### config.mk
export PLATFORM = asap7
export DESIGN_NAME = airi5c_float_cmp_unit
export DESIGN_NICKNAME = d
export VERILOG_FILES = /design/src/rtl/airi5c_float_cmp_unit.sv
export SDC_FILE = /design/constraint.sdc
export NUM_CORES = 1
export LEC_CHECK = 0
export ABC_AREA = 1
export ABC_CLOCK_PERIOD_IN_PS = 230
export BUFFER_PORTS_ARGS = -buffer_cell BUFx2_ASAP7_75t_R
export CAP_MARGIN = 40
export CORE_MARGIN = 1.5
export CORE_UTILIZATION = 51
export CORNER = BC
export DETAILED_ROUTE_END_ITERATION = 16
export GPL_ROUTABILITY_DRIVEN = 0
export PLACE_DENSITY = 0.81
export SYNTH_ARGS = -nofsm -noshare
export SYNTH_HDL_FRONTEND = slang
export SYNTH_SLANG_ARGS = --single-unit
export TNS_END_PERCENT = 100
### constraint.sdc
# times in ps, capacitances in fF
create_clock -name clk -period 230 [get_ports clk]
set_input_delay 11.5 -clock clk [delete_from_list [all_inputs] [get_ports clk]]
set_output_delay 11.5 -clock clk [all_outputs]
set_load 0.5 [all_outputs]
### src/rtl/airi5c_float_cmp_unit.sv
// airi5c_float_cmp_unit
// Sequential back end for the single-precision compare-class instructions
// FEQ.S, FLT.S, FLE.S, FMIN.S and FMAX.S. An operation is captured on load,
// classified and ordered in EXEC, and its result, invalid flag and a one-cycle
// ready strobe are registered while leaving DONE.
//
// Ports
//   clk      : clock, all state changes on the rising edge
//   n_reset  : asynchronous active-low reset
//   kill     : abort the current operation (wins over load)
//   load     : capture a, b, op and start a new operation
//   op       : 000 FEQ, 001 FLT, 010 FLE, 011 FMIN, 100 FMAX, others reserved
//   a, b     : binary32 operands rs1 / rs2
//   result   : registered result (compares give 0/1 in bit 0)
//   IV       : registered invalid-operation flag
//   ready    : registered completion strobe, high for one cycle
module airi5c_float_cmp_unit (
  input  logic        clk,
  input  logic        n_reset,
  input  logic        kill,
  input  logic        load,
  input  logic [2:0]  op,
  input  logic [31:0] a,
  input  logic [31:0] b,
  output logic [31:0] result,
  output logic        IV,
  output logic        ready
);

  typedef enum logic [1:0] {IDLE, EXEC, DONE} state_t;

  localparam logic [31:0] CANONICAL_NAN = 32'h7FC00000;

  state_t      state_q, state_d;
  logic [31:0] opA_q, opB_q;
  logic [2:0]  opSel_q;
  logic        less_q, equal_q, greater_q, unord_q;
  logic        aNan_q, bNan_q, aSnan_q, bSnan_q, aZero_q, bZero_q;
  logic [31:0] result_q, result_d;
  logic        iv_q, iv_d;
  logic        ready_q, ready_d;

  logic        aNan, bNan, aSnan, bSnan, aZero, bZero, magLess;
  logic        lessD, equalD, greaterD, unordD;
  logic [31:0] cmpResult;
  logic        cmpIv, zeroTie;

  // State register.
  always_ff @(posedge clk or negedge n_reset) begin
    if (!n_reset) state_q <= IDLE;
    else          state_q <= state_d;
  end

  // Next-state logic: kill beats load, and load restarts from any state.
  always_comb begin
    state_d = state_q;
    if (kill) begin
      state_d = IDLE;
    end else if (load) begin
      state_d = EXEC;
    end else begin
      case (state_q)
        EXEC:    state_d = DONE;
        DONE:    state_d = IDLE;
        default: state_d = IDLE;
      endcase
    end
  end

  // Operand capture happens only on an accepted load.
  always_ff @(posedge clk or negedge n_reset) begin
    if (!n_reset) begin
      opA_q   <= '0;
      opB_q   <= '0;
      opSel_q <= '0;
    end else if (load && !kill) begin
      opA_q   <= a;
      opB_q   <= b;
      opSel_q <= op;
    end
  end

  // Classification and ordering of the captured operands. Both zeros compare
  // equal; with equal signs and different values, the magnitude comparison
  // flips for negative numbers.
  always_comb begin
    aNan    = (&opA_q[30:23]) && (|opA_q[22:0]);
    bNan    = (&opB_q[30:23]) && (|opB_q[22:0]);
    aSnan   = aNan && !opA_q[22];
    bSnan   = bNan && !opB_q[22];
    aZero   = ~|opA_q[30:0];
    bZero   = ~|opB_q[30:0];
    magLess = opA_q[30:0] < opB_q[30:0];
    unordD  = aNan || bNan;
    equalD  = !unordD && ((aZero && bZero) || (opA_q == opB_q));
    lessD   = 1'b0;
    if (!unordD && !equalD) begin
      if (opA_q[31] != opB_q[31]) lessD = opA_q[31];
      else if (opA_q[31])         lessD = !magLess;
      else                        lessD = magLess;
    end
    greaterD = !unordD && !equalD && !lessD;
  end

  // Ordering flags are registered at the end of EXEC.
  always_ff @(posedge clk or negedge n_reset) begin
    if (!n_reset) begin
      less_q    <= 1'b0;
      equal_q   <= 1'b0;
      greater_q <= 1'b0;
      unord_q   <= 1'b0;
      aNan_q    <= 1'b0;
      bNan_q    <= 1'b0;
      aSnan_q   <= 1'b0;
      bSnan_q   <= 1'b0;
      aZero_q   <= 1'b0;
      bZero_q   <= 1'b0;
    end else if (state_q == EXEC && !kill) begin
      less_q    <= lessD;
      equal_q   <= equalD;
      greater_q <= greaterD;
      unord_q   <= unordD;
      aNan_q    <= aNan;
      bNan_q    <= bNan;
      aSnan_q   <= aSnan;
      bSnan_q   <= bSnan;
      aZero_q   <= aZero;
      bZero_q   <= bZero;
    end
  end

  // Result selection from the registered flags. For a +0/-0 tie, FMIN takes
  // the negative zero and FMAX the positive one; other ties return a.
  always_comb begin
    zeroTie   = equal_q && aZero_q && bZero_q;
    cmpResult = '0;
    cmpIv     = 1'b0;
    case (opSel_q)
      3'd0: begin
        cmpResult = {31'b0, equal_q};
        cmpIv     = aSnan_q || bSnan_q;
      end
      3'd1: begin
        cmpResult = {31'b0, less_q};
        cmpIv     = unord_q;
      end
      3'd2: begin
        cmpResult = {31'b0, less_q || equal_q};
        cmpIv     = unord_q;
      end
      3'd3: begin
        if (aNan_q && bNan_q)            cmpResult = CANONICAL_NAN;
        else if (aNan_q)                 cmpResult = opB_q;
        else if (bNan_q)                 cmpResult = opA_q;
        else if (less_q)                 cmpResult = opA_q;
        else if (greater_q)              cmpResult = opB_q;
        else if (zeroTie && opB_q[31])   cmpResult = opB_q;
        else                             cmpResult = opA_q;
        cmpIv = aSnan_q || bSnan_q;
      end
      3'd4: begin
        if (aNan_q && bNan_q)            cmpResult = CANONICAL_NAN;
        else if (aNan_q)                 cmpResult = opB_q;
        else if (bNan_q)                 cmpResult = opA_q;
        else if (less_q)                 cmpResult = opB_q;
        else if (greater_q)              cmpResult = opA_q;
        else if (zeroTie && opA_q[31])   cmpResult = opB_q;
        else                             cmpResult = opA_q;
        cmpIv = aSnan_q || bSnan_q;
      end
      default: begin
        cmpResult = '0;
        cmpIv     = 1'b0;
      end
    endcase
  end

  // Output logic: outputs only change when DONE completes without a kill.
  always_comb begin
    result_d = result_q;
    iv_d     = iv_q;
    ready_d  = 1'b0;
    if (state_q == DONE && !kill) begin
      result_d = cmpResult;
      iv_d     = cmpIv;
      ready_d  = 1'b1;
    end
  end

  // Output registers.
  always_ff @(posedge clk or negedge n_reset) begin
    if (!n_reset) begin
      result_q <= '0;
      iv_q     <= 1'b0;
      ready_q  <= 1'b0;
    end else begin
      result_q <= result_d;
      iv_q     <= iv_d;
      ready_q  <= ready_d;
    end
  end

  assign result = result_q;
  assign IV     = iv_q;
  assign ready  = ready_q;

endmodule

==> flow_summary.ini, run 1 <==
[detailed_routing]
via_per_inst = 6.39
detail-route-antenna-nets = 0
firstDrtPassIters = 4
routedWlPerCell_um = 1.87
drcViolationCount = 0
via_count = 10100
wl_um = 2980
dr.first_iter.drc_count = 246

[layout]
area.growth.synth_to_final_pct = 33.4
n_fill_cell = 1093
antenna_cells = 0
regArea_um2 = 42.8
final_nets = 1534
drive_above_1_share = 0.420
fin_area_um2 = 164
multi_input_area_um2 = 66.2

[pwr]
power_density_nw_per_um2 = 18800
leakage_uw = 0.0874
total_power_uw = 3090
worst_ir_drop_vdd_v = 0.00742

[sta]
worst_pin_slew_ps = 105
rsz0062_at_grt = no
final.period_utilization = 0.961
setup_tns_ps = 0
setup_violations = 0
fmax_mhz = 4520
finClkSkew_ps = 3.99
slew_viol_final = 0
relSlewSlack = 0.670
fin_crit_ps = 221
hold_violations = 0

[cts]
cts_sinks = 113
htree_levels = 4
worstSkewPairLatency_ps = 63
ctsRootBufferMaster = BUFx4
cts_resized = 0
clk_pin_slew_worst_paths_ps = 12
cts.path.max_buffers = 2
cts_tree = done
cts_buffers = 17

[floorplan]
start_util = 0.516
rows = 57
core-area_um2 = 239
boundaryPins = 105
die_h_um = 18.5
die_area_um2 = 344
die_x_um = 18.5

[setup_path]
worstPathRequired_ps = 277
slowest_stage = DFFASRHQNx1
cp.arrival_ps = 268
rrSetupSlack_ps = 9
max_stage_delay_ps = 65
critPathLaunch = opA_q[14]
r2r-end = less_q
reg2reg_from = opA_q[14]
worstPathMaxFanout = 7
endpoint = less_q
path_cells = XOR2x2 > NOR2x1 > NAND3x1 > NOR2x1 > NAND2x1 > NAND2x1 > NOR2x2 > OAI21x1 > NAND2x2
crit_type = reg2reg
crit_path_end_kind = flop
worst_setup_path_start_kind = flop
r2r_cells = 9

[run_status]
outcome = complete, no violations

[placed_design]
numPortBuffers = 104
place_hpwl_um = 2000
place_area_um2 = 138

[synth]
ys_seq_elements = 113
synth-async-reset-ratio = 1.00
ys.flop_type = DFFASRHQNx1
syn_inst = 958
ys_types = 33
ys_seq_area_frac = 0.348
synth.cell_area_um2 = 123
postSynthAreaPerCell_um2 = 0.128
ys_warn_count = 1

[global_route]
grt_max_degree = 32
overflow = 0
grt_pass1_wl_um = 4710
grt_pass1_vias = 9568
grt_usage = 0.105

[worst_hold_path]
hold_path.class = in2reg

[run]
maxCapViolCount = 0
==> flip-flops by register name (all words and copies together), names as in the netlist <==
signal / flops
IV: 1
aNan_q: 1
aSnan_q: 1
aZero_q: 1
bNan_q: 1
bSnan_q: 1
bZero_q: 1
equal_q: 1
greater_q: 1
less_q: 1
opA_q: 32
opB_q: 32
opSel_q: 3
ready: 1
result: 32
state_q: 2
unord_q: 1
==> routing by layer <==
metal  routed length, um  track usage  vias to the layer above
M1                     -            -                     3909
M2                   992        0.225                     5464
M3                  1570        0.231                      681
M4                   323       0.0275                       93
M5                    95       0.0265                        0
M6                     0            0                        0
M7                     0            0                        -
==> layout make-up <==
type | count | share of cell area
clock buffers | 26 | 0.0320
repair buffers | 466 | 0.218
tie cells | 113 | 0.0301
inverters | 121 | 0.0333
flip-flops and latches | 113 | 0.261
well taps | 114 | 0.0202
multi-input cells | 631 | 0.403
clock inverters | 5 | 0.00249
==> worst min path at each step <==
stage                 start    endpoint  cells after the start
finish                 load  state_q[1]                      6
CTS                    a[9]    opA_q[9]                      5
global placement      a[23]   opA_q[23]                      2
floorplan           n_reset          IV                      0
detailed placement    b[29]   opB_q[29]                      2
global route           load  state_q[1]                      6
==> per-stage QoR <==
| stage | hold slack, ps | util | worst slack, ps | cells |
|---|---|---|---|---|
| 6_report | 4.20 | 0.688 | 8.92 | 1589 |
| 2_1_floorplan | -5.40 | - | 20.9 | 1070 |
| 3_5_place_dp | 26.5 | 0.580 | 12.9 | 1281 |
| 3_3_place_gp | 26.3 | 0.580 | 14.0 | 1281 |
| 4_1_cts | -2.82 | 0.684 | 8.60 | 1575 |
| 5_1_grt | 3.23 | 0.688 | 1.52 | 1589 |
==> where the power goes <==
part	leakage (uW)	internal (uW)	switching, uW
clock network	0.00529	651	338
registers	0.0126	694	110
logic	0.0695	620	681
==> kinds of logic after synthesis <==
logic type	count (synthesis)	share of synthesized area
DFF	113	0.348
and+or+nand+nor	325	0.252
xor gates and xnor gates	42	0.0552
buffers and inverters	213	0.114
other	1	0.000355
AOI/OAI and AO/OA	264	0.230
==> cells in the mapped netlist, types with 2 or more instances <==
library cell / n / area share
NOR2x1: 150 / 0.11
AO21x1: 126 / 0.090
DFFASRHQNx1: 113 / 0.35
INVx1: 112 / 0.040
NAND2x1: 84 / 0.060
AOI21x1: 48 / 0.045
BUFx2: 46 / 0.027
OAI21x1: 46 / 0.044
BUFx3: 29 / 0.021
AND2x2: 25 / 0.018
NAND2x2: 24 / 0.028
AOI211x1: 23 / 0.033
XNOR2x2: 23 / 0.030
AND4x1: 17 / 0.014
OA21x2: 16 / 0.013
XOR2x2: 15 / 0.020
BUFx6f: 14 / 0.017
AND3x1: 7 / 0.0050
INVx2: 6 / 0.0028
NOR2x2: 6 / 0.0071
NAND3x1: 4 / 0.0052
OR4x1: 4 / 0.0033
XOR2x1: 4 / 0.0057
AO22x1: 3 / 0.0032
INVx3: 3 / 0.0018
AOI22x1: 2 / 0.0024
BUFx12f: 2 / 0.0043
==> critical path: cells and delay by family, from the launching register on <==
kind	cells	cell delay (ps)
AOI/OAI and AO/OA	1	13
xor gates and xnor gates	1	36
DFF	1	65
and+or+nand+nor	7	88
==> placed cells by master (no fill, tap or decap), types with 7 or more instances in the layout <==
master       instances
XNOR2x2             23
BUFx3               77
AND4x1              17
AO21x1             126
OAI21x1             46
BUFx2              381
BUFx10              16
INVx1              112
NOR2x1             149
BUFx6f               9
OA21x2              16
BUFx12               7
NOR2x2               7
TIEHIx1            113
AOI211x1            23
NAND2x2             24
DFFASRHQNx1        113
AND3x1               7
NAND2x1             84
AOI21x1             48
XOR2x2              15
AND2x2              25
==> timing repair <==
item,CTS,global route
setup buffers,0,1
hold buffers,263,13
endpoints found under the setup margin,0,2
endpoints found under the hold margin,100,13
No activity file was read; power rests on OpenSTA's default activity.
==> run 2, diff against run 1 <==
Settings changed: CTS_BUF_LIST set to BUFx8_ASAP7_75t_R.
==> flow_summary.ini, run 2 (synthesis results as in run 1) <==
[sta]
worst_pin_slew_ps = 143
setup_tns_ps = 0
rsz0062_at_grt = no
setup_slack_ps = 8.48
hold_violations = 1
fmax_mhz = 4510
final.period_utilization = 0.963
timing.hold.ws_ps = -0.483
fin_crit_ps = 222
relSlewSlack = 0.554
setup_violations = 0
finClkSkew_ps = 3.55
slew_viol_final = 0

[cts]
worstSkewPairLatency_ps = 48
cts_buffers = 17
clk_pin_slew_worst_paths_ps = 11
cts_tree = done
htree_levels = 4
cts_sinks = 113
cts.path.max_buffers = 2
ctsRootBufferMaster = BUFx8
cts_resized = 0

[layout]
final_nets = 1455
area.growth.synth_to_final_pct = 27.4
drive_above_1_share = 0.386
final_common_cell = BUFx2
multi_input_area_um2 = 66.2
regArea_um2 = 42.8
antenna_cells = 0
layout_common_cells = BUFx2 (301), NOR2x1 (149), AO21x1 (126)
n_fill_cell = 1152

[run_status]
violations = hold timing
outcome = finished, violations left

[detailed_routing]
wl_m4_um = 283
dr.first_iter.drc_count = 238
drcViolationCount = 0
m2_length_um = 966
routedWlPerCell_um = 1.83
via_per_inst = 6.43
via_count = 9708
firstDrtPassIters = 4
wl_um = 2760
m3_length_um = 1420
detail-route-antenna-nets = 0

[setup_path]
cp.arrival_ps = 254
crit_path_end_kind = flop
rrSetupSlack_ps = 8
worst_setup_path_start_kind = flop
cp_common_cell = AOI211x1
worstPathMaxFanout = 13
reg2reg_from = opA_q[31]
r2r-end = result[15]
r2r_cells = 7
max_stage_delay_ps = 59
slowest_stage = DFFASRHQNx1
path_cells = AOI211x1 > NOR2x2 > BUFx6f > NOR2x1 > AOI211x1 > OAI21x1 > NAND2x2
crit_type = reg2reg
worstPathRequired_ps = 263

[global_route]
gr-usage-m2 = 0.218
m3_usage = 0.210
grt_max_degree = 39
grt_pass1_vias = 9117
top_usage_layer = M2
overflow = 0
m4_usage = 0.0250
grt_pass1_wl_um = 4420
grt_usage = 0.0985

[pwr]
power_frac_comb = 0.458
seq_power_share = 0.292
power_density_nw_per_um2 = 17500
worst_ir_drop_vdd_v = 0.00620
total_power_uw = 2750
clkPwrFrac = 0.251
leakage_uw = 0.0819
sw_frac_of_total = 0.396
p_sw_uw = 1090
internal_power_uw = 1660

[floorplan]
die_area_um2 = 344
rows = 57
boundaryPins = 105
die_x_um = 18.5
start_util = 0.516
die_h_um = 18.5
core-area_um2 = 239

[worst_hold_path]
hold_path.class = in2async

[run]
maxCapViolCount = 0

[placed_design]
place_ws_ps = 12.9
numPortBuffers = 104
place_hpwl_um = 2000
## run 2: cell types whose count changed in the layout (fill, tap and decap cells not counted)
cell / delta
INVx2: +7
BUFx2: -80
BUFx12: -7
BUFx8: +17
BUFx4: -1
INVx1: +1
BUFx10: -16
## run 2: through the flow
stage	util	cell area, um^2	cells	hold WS (ps)
floorplan	-	128	1070	-5.40
global placement	0.580	138	1281	26.3
detailed placement	0.580	138	1281	26.5
CTS	0.656	156	1507	0.00746
global route	0.657	157	1510	0.204
finish	0.657	157	1510	-0.483
## run 2: cell type report
type | instances | area share
multi-input combinational | 631 | 0.422
clock inverter | 13 | 0.00549
tie | 113 | 0.0315
clock buffer | 18 | 0.0201
sequential | 113 | 0.273
inverter | 121 | 0.0349
tap | 114 | 0.0212
timing repair buffer | 387 | 0.191
## run 2: worst max-delay path, delay by kind of cell, from the launching register on
kind	cells	cell delay [ps]
compound gates	3	62
buf+inv	1	26
flops	1	59
simple gates	3	54
## run 2: metal layers
metal  vias to the layer above  share of wire
M1                        3750              -
M2                        5263           0.35
M3                         607           0.52
M4                          88           0.10
M5                           0          0.032
M6                           0              0
M7                           -              0
## run 2: worst max path at each step
| stage | start | endpoint | slack [ps] | cells after the start |
|---|---|---|---|---|
| after floorplan | opSel_q[0] | result[10] | 21 | 11 |
| after global placement | opA_q[22] | less_q | 14 | 10 |
| after detailed placement | opA_q[22] | less_q | 13 | 10 |
| after CTS | opA_q[22] | less_q | 9 | 10 |
| after global routing | opA_q[14] | less_q | 2 | 9 |
| final | opA_q[31] | result[15] | 8 | 7 |
## run 2: repair_timing
item / CTS / global route
hold buffers: 195 / 2
setup buffers: 0 / 1
endpoints found under the hold margin: 99 / 2
endpoints found under the setup margin: 0 / 2
## run 2: power by group through the flow
stage / Clock [uW] / Sequential (uW) / Combinational (uW)
global route: 717 / 809 / 1310
global placement: 0 / 813 / 1130
finish: 690 / 802 / 1260
floorplan: 0 / 762 / 1010
detailed placement: 0 / 815 / 1140
CTS: 693 / 804 / 1250
==> run 3, diff against run 2 <==
Settings changed: CORE_ASPECT_RATIO set to 0.5.
==> flow_summary.ini, run 3 (synthesis results as in run 1) <==
[sta]
setup_violations = 0
setup_tns_ps = 0
timing.hold.ws_ps = 0.00747
fin_crit_ps = 226
final.period_utilization = 0.982
hold_violations = 0
setup_slack_ps = 4.10
fmax_mhz = 4430
worst_pin_slew_ps = 147
slew_viol_final = 0
finClkSkew_ps = 4.42
relSlewSlack = 0.541
rsz0062_at_grt = no

[setup_path]
cp.arrival_ps = 260
worst_setup_path_start_kind = flop
cp_common_cell = AO21x1
worstPathMaxFanout = 13
path_cells = INVx3 > NOR2x1 > AO21x1 > AO21x1 > BUFx3 > AO21x1 > AOI21x1 > OAI21x1 > NAND2x2
crit_type = reg2reg
worstPathRequired_ps = 264
max_stage_delay_ps = 50
crit_path_end_kind = flop
slowest_stage = DFFASRHQNx1

[placed_design]
place_ws_ps = 11.9
place_hpwl_um = 2020
numPortBuffers = 104

[cts]
cts_tree = done
worstSkewPairLatency_ps = 49
postCtsSetupRepairBufs = 0
cts_sinks = 113
cts.path.max_buffers = 2
ctsRootBufferMaster = BUFx8
cts_buffers = 17
clk_pin_slew_worst_paths_ps = 12
htree_levels = 4

[detailed_routing]
wl_m4_um = 341
highest_layer = M5
firstDrtPassIters = 4
m3_length_um = 1480
routedWlPerCell_um = 1.98
detail-route-antenna-nets = 0
wl_um = 2890
m2_length_um = 955
dr.first_iter.drc_count = 194
via_count = 9839
via_per_inst = 6.72
drcViolationCount = 0

[floorplan]
rows = 40
die_x_um = 25.0
start_util = 0.520
core-area_um2 = 237
die_area_um2 = 349
die_h_um = 14.0
boundaryPins = 105

[global_route]
overflow = 0
grt_max_degree = 59
grt_pass1_wl_um = 4650
grt_usage = 0.103
grt_pass1_vias = 9517

[run]
maxCapViolCount = 0

[pwr]
power_density_nw_per_um2 = 18100
leakage_uw = 0.0814
worst_ir_drop_vdd_v = 0.00833

[layout]
area.growth.synth_to_final_pct = 26.1
layout_common_cells = BUFx2 (303), NOR2x1 (149), AO21x1 (126)
fin_util = 0.656
final_common_cell = BUFx2
antenna_cells = 0
drive_above_1_share = 0.380
final_nets = 1444

[run_status]
outcome = complete, no violations

[worst_hold_path]
hold_path.class = in2async
[run 3: cell types whose count changed in the layout (fill, tap and decap cells not counted), moves of 2 or more]
cell and change:
INVx2 -4, BUFx8 +5, BUFx2 +2, BUFx3 -13
[run 3: worst max-delay path, delay by kind of cell (launching register included)]
kind / cells / cell delay (ps)
AO/OA/AOI/OAI: 5 / 90
buffers and inverters: 2 / 42
flip-flops: 1 / 50
AND/OR/NAND/NOR: 2 / 22
[run 3: area by class of cell]
cell class                 instances  area [um^2]
clock inverter                     7        0.408
sequential                       113         42.8
inverter                         121         5.47
clock buffer                      23         4.02
multi-input combinational        631         66.2
tie                              113         4.94
tap                               80         2.33
timing repair buffer             376         29.0
fill                            1110         81.6
[run 3: timing repair]
action                                 4_1_cts  5_1_grt
endpoints found under the hold margin       84        4
resized for setup                            0        0
hold buffers                               195        4
[run 3: layer usage]
metal | global-route usage | up-vias
M4 | 0.0243 | 102
M3 | 0.222 | 728
M2 | 0.226 | 5283
M1 | - | 3726
M5 | 0.0306 | 0
M7 | 0 | -
M6 | 0 | 0
[run 3: stage by stage]
step / power, uW / cells / area [um^2]
global placement: 1930 / 1235 / 136
floorplan: 1770 / 1070 / 128
detailed placement: 1950 / 1235 / 136
finish: 2820 / 1464 / 155
global route: 2900 / 1464 / 155
CTS: 2800 / 1460 / 155
[run 3: worst paths after layout]
| kind | startpoint | cells past startpoint | slack (ps) | end |
|---|---|---|---|---|
| worst max-delay path | less_q | 9 | 4 | result[7] |
| worst min-delay path | n_reset | 4 | 0.007 | bSnan_q |
| worst max register to register | less_q | 9 | 4 | result[7] |
| worst min register to register | IV | 1 | 41 | IV |
| max in group asynchronous | n_reset | 4 | 177 | opA_q[9] |
| min in group clk | kill | 3 | 1 | state_q[0] |
[run 3: power breakdown]
group	internal [uW]	total (uW)	switching [uW]
Sequential	694	799	105
Combinational	581	1260	678
Clock	458	758	300
Total	1730	2820	1080
